==> src/rtl/fifo_arb_pkg.sv <==
// Shared types and constants for the fifo_ring write-port arbiter.
package fifo_arb_pkg;

    typedef enum logic {
        IDLE  = 1'b0,
        BURST = 1'b1
    } arb_state_t;

    localparam int BURST_CNT_W = 8;
    localparam int STATS_CNT_W = 16;
    // Widest channel tag any legal configuration (up to 16 requesters) needs.
    localparam int MAX_TAG_W   = 4;

    // Channel tag attached to each written word. The caller zero-extends the
    // granted index into the argument; the result is trimmed back to TAG_WIDTH.
    function automatic logic [MAX_TAG_W-1:0] tag_of(input logic [MAX_TAG_W-1:0] idx);
        return idx;
    endfunction

endpackage

==> src/rtl/fifo_arb_rr_pick.sv <==
// Rotate-priority picker: finds the first set request at or above the pointer,
// wrapping from N_REQ-1 back to 0.
module fifo_arb_rr_pick #(
    parameter int N_REQ = 4,
    localparam int PTR_W = $clog2(N_REQ)
) (
    input  logic [N_REQ-1:0] req,
    input  logic [PTR_W-1:0] ptr,
    output logic             found,
    output logic [PTR_W-1:0] idx
);

    // Walk the offsets from farthest to nearest so the nearest hit is written last.
    always_comb begin
        // NOTE: every output gets a default first so no path leaves it unassigned (no latch).
        found = 1'b0;
        idx   = '0;
        for (int off = N_REQ - 1; off >= 0; off--) begin
            if (req[(int'(ptr) + off) % N_REQ]) begin
                found = 1'b1;
                idx   = PTR_W'((int'(ptr) + off) % N_REQ);
            end
        end
    end

endmodule

==> src/rtl/fifo_ring_wr_arbiter.sv <==
// Round-robin arbiter sharing one fifo_ring write port between N_REQ producers.
// Grants are locked to one requester for up to MAX_BURST words, and every
// accepted word leaves through a one-cycle register stage tagged {channel, payload}.
// Define FIFO_ARB_STATS_EN to add per-channel accepted-word counters
// (o_word_count) and their synchronous clear input (i_stats_clr).
module fifo_ring_wr_arbiter
    import fifo_arb_pkg::*;
#(
    parameter int N_REQ      = 4,
    parameter int DATA_WIDTH = 28,
    parameter int MAX_BURST  = 8,
    localparam int TAG_WIDTH = $clog2(N_REQ)
) (
    input  logic                          clk,
    input  logic                          rst_n,
    input  logic [N_REQ-1:0]              i_req_valid,
    input  logic [N_REQ*DATA_WIDTH-1:0]   i_req_data,
    output logic [N_REQ-1:0]              o_req_ready,
    output logic                          o_wr_valid,
    output logic [TAG_WIDTH+DATA_WIDTH-1:0] o_wr_data,
    input  logic                          i_fifo_ready,
    input  logic                          i_fifo_full_next,
    output logic [TAG_WIDTH-1:0]          o_grant_idx,
    output logic                          o_busy
`ifdef FIFO_ARB_STATS_EN
    ,
    input  logic                          i_stats_clr,
    output logic [N_REQ*STATS_CNT_W-1:0]  o_word_count
`endif
);

    arb_state_t            state;
    logic [TAG_WIDTH-1:0]  rr_ptr;
    logic [TAG_WIDTH-1:0]  grant_idx;
    logic [BURST_CNT_W-1:0] burst_cnt;

    logic                  pick_found;
    logic [TAG_WIDTH-1:0]  pick_idx;
    logic                  accept_ok;
    logic                  accept;
    logic [TAG_WIDTH-1:0]  acc_idx;

    function automatic logic [TAG_WIDTH-1:0] wrap_inc(input logic [TAG_WIDTH-1:0] i);
        return (i == TAG_WIDTH'(N_REQ - 1)) ? '0 : i + TAG_WIDTH'(1);
    endfunction

    fifo_arb_rr_pick #(.N_REQ(N_REQ)) u_pick (
        .req   (i_req_valid),
        .ptr   (rr_ptr),
        .found (pick_found),
        .idx   (pick_idx)
    );

    // Grant decode: locked requester in BURST, rotate-priority pick in IDLE.
    // accept_ok also blocks when the word already in the write stage will fill
    // the FIFO, so the register stage can never push a word into a full ring.
    always_comb begin
        accept_ok   = i_fifo_ready && !(o_wr_valid && i_fifo_full_next);
        o_req_ready = '0;
        acc_idx     = pick_idx;
        if (state == BURST) begin
            acc_idx = grant_idx;
            if (i_req_valid[grant_idx] && accept_ok) o_req_ready[grant_idx] = 1'b1;
        end else if (pick_found && accept_ok) begin
            o_req_ready[pick_idx] = 1'b1;
        end
        // Nothing may be offered while reset is held.
        if (!rst_n) o_req_ready = '0;
    end

    assign accept = |o_req_ready;

    // Arbitration state: burst lock, burst length and round-robin pointer.
    always_ff @(posedge clk or negedge rst_n) begin
        if (!rst_n) begin
            state     <= IDLE;
            rr_ptr    <= '0;
            grant_idx <= '0;
            burst_cnt <= '0;
        end else begin
            // NOTE: non-blocking assignments so every register samples pre-edge values.
            case (state)
                IDLE: begin
                    if (accept) begin
                        grant_idx <= pick_idx;
                        burst_cnt <= BURST_CNT_W'(1);
                        if (MAX_BURST > 1) state  <= BURST;
                        else               rr_ptr <= wrap_inc(pick_idx);
                    end
                end
                BURST: begin
                    if (!i_req_valid[grant_idx]) begin
                        state  <= IDLE;
                        rr_ptr <= wrap_inc(grant_idx);
                    end else if (accept) begin
                        burst_cnt <= burst_cnt + BURST_CNT_W'(1);
                        if (burst_cnt + BURST_CNT_W'(1) == BURST_CNT_W'(MAX_BURST)) begin
                            state  <= IDLE;
                            rr_ptr <= wrap_inc(grant_idx);
                        end
                    end
                end
                default: state <= IDLE;
            endcase
        end
    end

    // One-cycle write stage toward the FIFO; reset discards a word in flight.
    always_ff @(posedge clk or negedge rst_n) begin
        if (!rst_n) begin
            o_wr_valid <= 1'b0;
            o_wr_data  <= '0;
        end else begin
            o_wr_valid <= accept;
            if (accept) begin
                o_wr_data <= {TAG_WIDTH'(tag_of(MAX_TAG_W'(acc_idx))),
                              i_req_data[int'(acc_idx)*DATA_WIDTH +: DATA_WIDTH]};
            end
        end
    end

    assign o_grant_idx = grant_idx;
    assign o_busy      = (state == BURST);

`ifdef FIFO_ARB_STATS_EN
    logic [STATS_CNT_W-1:0] word_cnt [N_REQ];

    // Per-channel accepted-word counters; the synchronous clear beats a same-cycle accept.
    always_ff @(posedge clk or negedge rst_n) begin
        if (!rst_n) begin
            // NOTE: a small counter array is cleared in reset; a large RAM would not be.
            for (int i = 0; i < N_REQ; i++) word_cnt[i] <= '0;
        end else if (i_stats_clr) begin
            for (int i = 0; i < N_REQ; i++) word_cnt[i] <= '0;
        end else if (accept && word_cnt[acc_idx] != '1) begin
            word_cnt[acc_idx] <= word_cnt[acc_idx] + STATS_CNT_W'(1);
        end
    end

    for (genvar g = 0; g < N_REQ; g++) begin : g_stats_out
        assign o_word_count[g*STATS_CNT_W +: STATS_CNT_W] = word_cnt[g];
    end
`endif

endmodule

==> config.mk <==
export PLATFORM = asap7
export DESIGN_NAME = fifo_ring_wr_arbiter
export DESIGN_NICKNAME = d
export VERILOG_FILES = /design/src/rtl/fifo_arb_pkg.sv /design/src/rtl/fifo_arb_rr_pick.sv /design/src/rtl/fifo_ring_wr_arbiter.sv
export SDC_FILE = /design/constraint.sdc
export NUM_CORES = 1
export LEC_CHECK = 0
export BUFFER_PORTS_ARGS = -buffer_cell BUFx4_ASAP7_75t_R
export CAP_MARGIN = 10
export CORE_UTILIZATION = 40
export CORNER = WC
export DETAILED_ROUTE_END_ITERATION = 6
export HOLD_SLACK_MARGIN = 15.0
export PLACE_DENSITY = 0.7
export SYNTH_ARGS = -nofsm -noshare
export SYNTH_HDL_FRONTEND = slang
export SYNTH_SLANG_ARGS = --single-unit
export TNS_END_PERCENT = 30
==> constraint.sdc <==
# times in ps, capacitances in fF
create_clock -name clk -period 480 [get_ports clk]
set_clock_uncertainty 15 [all_clocks]
set_input_delay 96 -clock clk [delete_from_list [all_inputs] [get_ports clk]]
set_output_delay 96 -clock clk [all_outputs]
set_load 10 [all_outputs]
==> asap7_excerpts/config.mk <==
# From asap7/config.mk (excerpt)
# The design's config.mk overrides what is set with ?=.
export DONT_USE_CELLS          = *x1p*_ASAP7* *xp*_ASAP7*
export DONT_USE_CELLS          += SDF* ICG*
export MIN_ROUTING_LAYER       ?= M2
export MIN_CLK_ROUTING_LAYER   ?= M4
export MAX_ROUTING_LAYER       ?= M7
==> asap7_excerpts/tech.lef <==
# From asap7/lef/asap7_tech_1x_201209.lef (excerpt)
LAYER M2
  TYPE ROUTING ;
  DIRECTION HORIZONTAL ;
  WIDTH 0.018 ;
  PITCH 0.045 0.036 ;
END M2
LAYER M3
  TYPE ROUTING ;
  DIRECTION VERTICAL ;
  PITCH 0.036 ;
  WIDTH 0.018 ;
END M3
LAYER M4
  TYPE ROUTING ;
  DIRECTION HORIZONTAL ;
  PITCH 0.048 ;
  WIDTH 0.024 ;
END M4
LAYER M5
  TYPE ROUTING ;
  DIRECTION VERTICAL ;
  PITCH 0.048 ;
  WIDTH 0.024 ;
END M5
LAYER M6
  TYPE ROUTING ;
  DIRECTION HORIZONTAL ;
  PITCH 0.064 ;
  WIDTH 0.032 ;
END M6
LAYER M7
  TYPE ROUTING ;
  DIRECTION VERTICAL ;
  PITCH 0.064 ;
  WIDTH 0.032 ;
  TYPE ROUTING ;
  DIRECTION VERTICAL ;
END M7
# From asap7/lef/asap7sc7p5t_28_R_1x_220121a.lef (excerpt)
SITE asap7sc7p5t
  CLASS CORE ;
  SIZE 0.054 BY 0.270 ;
END asap7sc7p5t
==> asap7_excerpts/setRC.tcl <==
# From asap7/setRC.tcl (excerpt)
# Resistance in kohm and capacitance in fF, per um of wire. Final timing uses extracted values instead.
set_layer_rc -layer M2 -resistance 4.62311E-02 -capacitance 1.84542E-01
set_layer_rc -layer M3 -resistance 3.63251E-02 -capacitance 1.53955E-01
set_layer_rc -layer M4 -resistance 2.03083E-02 -capacitance 1.89434E-01
set_layer_rc -layer M5 -resistance 1.93005E-02 -capacitance 1.71593E-01
set_layer_rc -layer M6 -resistance 1.18619E-02 -capacitance 1.76146E-01
set_layer_rc -layer M7 -resistance 1.25311E-02 -capacitance 1.47030E-01
set_wire_rc -signal -resistance 3.23151E-02 -capacitance 1.73323E-01
set_wire_rc -clock -resistance 5.13971E-02 -capacitance 1.44549E-01
==> asap7_excerpts/cells.lib <==
/* An excerpt, not the whole library; the values are those that the flow read. It holds, for a
   selection of cell families, the type with the most instances after synthesis. It also covers part
   of the worst setup path after synthesis. Some of that path's arcs have their delay table, with
   only the index points near the path's slews and loads. The other tables are samples, cut to their
   first index points. Units and nominal conditions, the same in each file, are given once.
   Everything else is left out. */
/* asap7/lib/NLDM/asap7sc7p5t_AO_RVT_SS_nldm_211120.lib.gz */
library (asap7sc7p5t_AO_RVT_SS_nldm_211120) {
  delay_model : table_lookup;
  capacitive_load_unit (1,ff);
  leakage_power_unit : "1pW";
  time_unit : "1ps";
  voltage_unit : "1V";
  nom_temperature : 100;
  nom_voltage : 0.63;
  operating_conditions (PVT_0P63V_100C) {
    process : 1;
    temperature : 100;
    voltage : 0.63;
  }
  power_lut_template (power_template_7x7_x1) {
    variable_1 : input_transition_time;
    variable_2 : total_output_net_capacitance;
  }
  cell (AO221x1_ASAP7_75t_R) {
    area : 0.1458;
    leakage_power () {
      value : 1552.65;
    }
    pin (Y) {
      direction : output;
      function : "(A1 * A2) + (B1 * B2) + (C)";
      max_capacitance : 46.08;
      internal_power () {
        related_pin : "C";
        when : "(!A1 * !A2 * !B1 * !B2)";
        rise_power (power_template_7x7_x1) {
          index_1 ("5, 10");
          index_2 ("0.72, 1.44");
          values ( \
            "0.0803944, 0.0831683", \
            "0.0791177, 0.0819606" \
          );
        }
      }
    }
    pin (A1) {
      direction : input;
      capacitance : 0.437155;
    }
    pin (A2) {
      direction : input;
      capacitance : 0.404668;
    }
    pin (B1) {
      direction : input;
      capacitance : 0.483656;
    }
    pin (B2) {
      direction : input;
      capacitance : 0.451061;
    }
    pin (C) {
      direction : input;
      capacitance : 0.447895;
    }
  }
}
/* asap7/lib/NLDM/asap7sc7p5t_INVBUF_RVT_SS_nldm_220122.lib.gz */
library (asap7sc7p5t_INVBUF_RVT_SS_nldm_211120) {
  lu_table_template (delay_template_7x7_x1) {
    variable_1 : input_net_transition;
    variable_2 : total_output_net_capacitance;
  }
  cell (BUFx6f_ASAP7_75t_R) {
    area : 0.1458;
    pin (Y) {
      direction : output;
      function : "A";
      max_capacitance : 184.32;
      timing () {
        related_pin : "A";
        timing_sense : positive_unate;
        timing_type : combinational;
        cell_rise (delay_template_7x7_x1) {
          index_1 ("10, 20, 40");
          index_2 ("2.88, 5.76, 11.52, 23.04");
          values ( \
            "22.4354, 26.2877, 32.9521, 45.683", \
            "26.0903, 29.8465, 36.5101, 49.2132", \
            "32.6793, 36.4116, 43.1712, 55.8653" \
          );
        }
      }
    }
    pin (A) {
      direction : input;
      capacitance : 1.11924;
    }
  }
  cell (INVx1_ASAP7_75t_R) {
    area : 0.04374;
    leakage_power () {
      value : 707.158;
    }
    pin (Y) {
      direction : output;
      function : "!A";
      max_capacitance : 46.08;
    }
    pin (A) {
      direction : input;
      capacitance : 0.578766;
    }
  }
}
/* asap7/lib/NLDM/asap7sc7p5t_OA_RVT_SS_nldm_211120.lib.gz */
library (asap7sc7p5t_OA_RVT_SS_nldm_211120) {
  lu_table_template (delay_template_7x7_x1) {
    variable_1 : input_net_transition;
    variable_2 : total_output_net_capacitance;
  }
  cell (OA31x2_ASAP7_75t_R) {
    area : 0.2187;
    pin (Y) {
      direction : output;
      function : "(A1 * B1) + (A2 * B1) + (A3 * B1)";
      max_capacitance : 92.16;
      timing () {
        related_pin : "A3";
        timing_sense : positive_unate;
        timing_type : combinational;
        cell_rise (delay_template_7x7_x1) {
          index_1 ("20, 40");
          index_2 ("1.44, 2.88, 5.76");
          values ( \
            "40.6946, 46.8246, 57.309", \
            "47.346, 53.4093, 63.8644" \
          );
        }
      }
    }
    pin (A1) {
      direction : input;
      capacitance : 0.82115;
    }
    pin (A2) {
      direction : input;
      capacitance : 0.825409;
    }
    pin (A3) {
      direction : input;
      capacitance : 1.00409;
    }
    pin (B1) {
      direction : input;
      capacitance : 0.466158;
    }
  }
}
/* asap7/lib/NLDM/asap7sc7p5t_SEQ_RVT_SS_nldm_220123.lib */
library (asap7sc7p5t_SEQ_RVT_SS_nldm_220123) {
  lu_table_template (delay_template_7x7) {
    variable_1 : input_net_transition;
    variable_2 : total_output_net_capacitance;
  }
  power_lut_template (passive_power_template_7x1) {
    variable_1 : input_transition_time;
  }
  cell (DFFASRHQNx1_ASAP7_75t_R) {
    area : 0.37908;
    leakage_power () {
      value : 4004.39;
    }
    pin (QN) {
      direction : output;
      function : "IQN";
      max_capacitance : 46.08;
      timing () {
        related_pin : "CLK";
        timing_sense : non_unate;
        timing_type : rising_edge;
        cell_fall (delay_template_7x7) {
          index_1 ("5, 10");
          index_2 ("0.72, 1.44");
          values ( \
            "80.3453, 89.6984", \
            "82.1774, 91.5516" \
          );
        }
      }
    }
    pin (CLK) {
      direction : input;
      capacitance : 0.433982;
      internal_power () {
        when : "(!D * !RESETN * !SETN * !QN)";
        rise_power (passive_power_template_7x1) {
          index_1 ("5, 10");
          values ( \
            "0.212268, 0.210696" \
          );
        }
      }
    }
    pin (D) {
      direction : input;
      capacitance : 0.527811;
    }
    pin (RESETN) {
      direction : input;
      capacitance : 0.704025;
    }
    pin (SETN) {
      direction : input;
      capacitance : 1.02641;
    }
    ff (IQN,IQNN) {
      clear : "!SETN";
      clocked_on : "CLK";
      next_state : "!D";
      preset : "!RESETN";
    }
  }
}
/* asap7/lib/NLDM/asap7sc7p5t_SIMPLE_RVT_SS_nldm_211120.lib.gz */
library (asap7sc7p5t_SIMPLE_RVT_SS_nldm_211120) {
  lu_table_template (delay_template_7x7_x1) {
    variable_1 : input_net_transition;
    variable_2 : total_output_net_capacitance;
  }
  cell (AND2x2_ASAP7_75t_R) {
    area : 0.08748;
    leakage_power () {
      value : 2258.46;
    }
    pin (Y) {
      direction : output;
      function : "(A * B)";
      max_capacitance : 92.16;
    }
    pin (A) {
      direction : input;
      capacitance : 0.447496;
    }
    pin (B) {
      direction : input;
      capacitance : 0.490388;
    }
  }
  cell (AND3x2_ASAP7_75t_R) {
    area : 0.10206;
    pin (Y) {
      direction : output;
      function : "(A * B * C)";
      max_capacitance : 92.16;
      timing () {
        related_pin : "A";
        timing_sense : positive_unate;
        timing_type : combinational;
        cell_rise (delay_template_7x7_x1) {
          index_1 ("80, 160, 320");
          index_2 ("1.44, 2.88");
          values ( \
            "60.5579, 67.3084", \
            "76.2499, 83.1626", \
            "98.7731, 106.328" \
          );
        }
      }
    }
    pin (A) {
      direction : input;
      capacitance : 0.548068;
    }
    pin (B) {
      direction : input;
      capacitance : 0.509482;
    }
    pin (C) {
      direction : input;
      capacitance : 0.542222;
    }
  }
}
# Cells and area after synthesis, for the excerpt's cell types
# synth_cell_usage
cell,n,total_area_um2
AND2x2,65,5.686
AO221x1,56,8.165
INVx1,45,1.968
DFFASRHQNx1,44,16.680
BUFx6f,4,0.583
OA31x2,1,0.219
AND3x2,1,0.102
other types (30),173,20.441
all cells,389,53.844

# Worst setup path after synthesis, arc by arc
# No wires, ideal clock.
# synth_launch
path_type,reg-to-reg
launch_clk_at_ps,0.0
# synth_arcs
cell,pins,edge_in_out,input_slew_ps,fanout,load_fF,cell_delay_ps
DFFASRHQNx1,CLK->QN,rise->fall,0.0,1,0.59,76.8
BUFx3,A->Y,fall->fall,33.2,6,4.80,41.8
INVx1,A->Y,fall->rise,23.7,3,11.58,86.2
AND3x2,A->Y,rise->rise,167.0,4,2.36,81.7
OA31x2,A3->Y,rise->rise,33.7,2,1.62,46.0
BUFx6f,A->Y,rise->rise,22.8,10,6.96,32.2
BUFx6f,A->Y,rise->rise,22.8,10,8.80,34.3
BUFx6f,A->Y,rise->rise,27.1,10,10.16,37.3
AO31x2,A1->Y,rise->rise,30.3,1,0.53,33.6
# synth_capture
t_arrival_ps,469.9
required_ps,430.5
setup_slack_ps,-39.4

==> results.md <==
* Depth of the CTS H-tree at 2
* CTS tree: done
* FMAX at 1820 MHz
* Final Setup Violations at 6
* Async SR Flop Fraction at 100%
* Post-CTS Hold Buffers at 0
* Detail Placement HPWL at 1.05 mm
* Hold Fails Final Rpt at 0
* Power density relative to cell area at 9890 nW/um2
* Crit path time final at 550 ps
* WP buf/inv at 1
* Die area at 185 um2
* Worst slew pin tran at 208 ps
* Fin cells at 678
* Critical-path top delay cell: DFFASRHQNx1
* Placed Instance Area at 74.0 um2
* Via count of the first global-routing pass at 4584
* TritonCTS buffer count at 5
* Setup slack at placement at -30.7 ps
* Num ports at 158
* Clock latency at the later pin of the worst-skew pair at 82 ps
* CTS clock-pin slew for the worst setup and hold paths at 37 ps
* Wire length reported by the detailed router at 1.33 mm
* Clock tree buffer depth at 2
* Via-per-instance ratio at 6.77
* Nets at 714
* Die height at 13.6 um
* Iteration-0 DRC count of the detailed router at 128
* Synthesized flop and latch total at 44
* Largest net degree at the start of global routing at 57
* Type of the worst setup path: flip-flop to output port
* RSZ-0062 raised after global routing: true
* Remaining routing DRC violations at 0
* Remaining global-route overflow at 0
* Failing checks: setup timing
* Detailed-routing iteration count for the pre-antenna-repair pass at 4
* Number of vias after detailed routing at 4587
* Tightest Hold Check Type: input pin to async pin
* Clock sinks at 44
* Sequential-to-total area share from yosys stat at 31.0%
* All-Layer GR Usage at 8.90%
* Quantity of I/O buffers inserted on ports at 157
* M4 layer wire length in the routed design at 221 um
* Remaining max-slew budget at the tightest pin at 35.1%
* Post-Syn Area at 53.8 um2
* TNS Setup at -250 ps
* GP Congestion at 0.564
* Count of unique library cells instantiated by Yosys at 37
* Required time reported for the critical path endpoint at 369 ps
* Max FO, Critical Path at 4
* Post-layout instance area at 75.6 um2
* Initial Util at 41.1%
* Length of routed M3 wiring at 598 um
* Core area at 131 um2
* Yosys warns at 1
* Critical path arrival at 439 ps
* Detail-routed net length per standard cell at 1.96 um
* Share of layout cells above drive strength 1 at 54.5%
* Number of cell rows at 42
* Sort of element at the start of the critical path: flip-flop
* Placed instance count at 668
* Worst path top cell family by delay: compound AO/OA/AOI/OAI gates
* Top metal layer carrying routed signals: M5
* Endpoint class of the critical path: output port
* Setup WS post-layout at -70.1 ps
* Antenna Cells at 0
* Fin crit share at 115%
* IR drop worst, VDD at 2.70 mV
* Width of the die at 13.6 um
* Clock root cell: BUFx4
* Area Overhead vs Synth at 40.4%
* Number of max-capacitance violations reported at 0
* Cell chain of the critical path: NAND2x1 > OA211x2 > OA22x2 > AO32x1 > AND2x2 > BUFx6f
* Routed Antenna Nets at 0
* Cells after Synth at 389
* Primary FF master, synth: DFFASRHQNx1
* M2 WL at 423 um
* Wire length of the first global-routing pass at 2.12 mm
* Delay of the slowest critical-path stage at 109 ps
* Final-report max-slew violation count at 0
* Synthesized area per cell at 0.138 um2
* Result of the run: finished, violations left
* Leak pwr at 0.815 uW
[stage by stage]
stage | utilization, % | hold WS [ps] | total power [uW]
CTS | 57.5 | 72.3 | 749
floorplan | - | 52.8 | 582
finish | 57.7 | 71.5 | 747
global route | 57.7 | 70.0 | 774
global placement | 56.5 | 75.7 | 691
detailed placement | 56.5 | 77.0 | 695
[power breakdown]
part	switching, uW	internal, uW
logic	301	233
clock network	27.5	22.5
registers	30.1	133
total	358	388
[synthesized netlist by cell type, types with 2 or more instances]
library cell  instances  area share [%]
OAI21x1               6             1.3
OR3x1                 4            0.65
INVx1                45             3.7
AND3x1                4            0.65
BUFx6f                4             1.1
OA21x2                9             1.7
AND2x2               65              11
AO32x1                4            0.87
OAI22x1               3            0.81
DFFASRHQNx1          44              31
OA211x2               6             1.3
BUFx3                 5            0.81
NAND2x1              10             1.6
AO21x1               11             1.8
OA22x2                2            0.54
BUFx2                26             3.5
AO31x2               28              12
OR2x2                 4            0.65
AO221x1              56              15
AOI21x1               2            0.43
AND4x1                2            0.38
NOR2x1               34             5.5
[timing repair]
| action | 4_1_cts | 5_1_grt |
|---|---|---|
| pin swaps | 9 | 3 |
| setup endpoints to repair | 33 | 36 |
| setup buffers | 3 | 0 |
| hold endpoints to repair | 0 | 0 |
| gates resized for setup | 12 | 7 |
[cell usage in the layout (no fill, tap or decap), types with 19 or more instances in the layout]
master / netlist / layout
NOR2x1: 34 / 34
AO221x1: 56 / 56
BUFx4: 0 / 158
AND2x2: 65 / 65
DFFASRHQNx1: 44 / 44
TIEHIx1: 1 / 44
INVx1: 45 / 43
BUFx2: 26 / 19
AO31x2: 28 / 28
[registers in the layout, summed over array words and instances, names as in the netlist]
name and count:
o_wr_data 30, burst_cnt 8, o_grant_idx 2, rr_ptr 2
o_busy 1, o_wr_valid 1
[layer usage]
layer | vias to the layer above | global-route usage, %
M6 | 0 | 0
M1 | 1760 | -
M3 | 349 | 16.8
M2 | 2396 | 17.6
M4 | 82 | 6.31
M7 | - | 0
M5 | 0 | 3.35
[logic make-up after synthesis]
kind of cell | count (synthesis) | synth area share, %
AOI/OAI and AO/OA | 132 | 37.7
xor gates and xnor gates | 1 | 0.298
buffers and inverters | 84 | 10.1
DFF | 44 | 31.0
other | 1 | 0.0812
and+or+nand+nor | 127 | 20.9
[path summary, 6_finish.rpt]
check | slack, ps | cells after the start | from | endpoint
min in group clk | 73 | 3 | i_req_data[28] | o_wr_data[0]
max reg2reg | -1 | 7 | o_busy | burst_cnt[6]
max | -70 | 6 | rr_ptr[0] | o_req_ready[3]
max in group asynchronous | 327 | 2 | rst_n | burst_cnt[3]
min reg2reg | 76 | 1 | burst_cnt[7] | burst_cnt[7]
min | 71 | 2 | rst_n | o_grant_idx[0]
[layout make-up]
| type | instances | area [um2] |
|---|---|---|
| Clock inverter | 1 | 0.0875 |
| Clock buffer | 6 | 0.714 |
| Sequential cell | 44 | 16.7 |
| Tie cell | 44 | 1.92 |
| Timing Repair Buffer | 192 | 19.9 |
| Inverter | 47 | 2.16 |
| Fill cell | 751 | 55.5 |
| Multi-Input combinational cell | 260 | 31.7 |
| Tap cell | 84 | 2.45 |
Power figures use the tool's default switching activity.
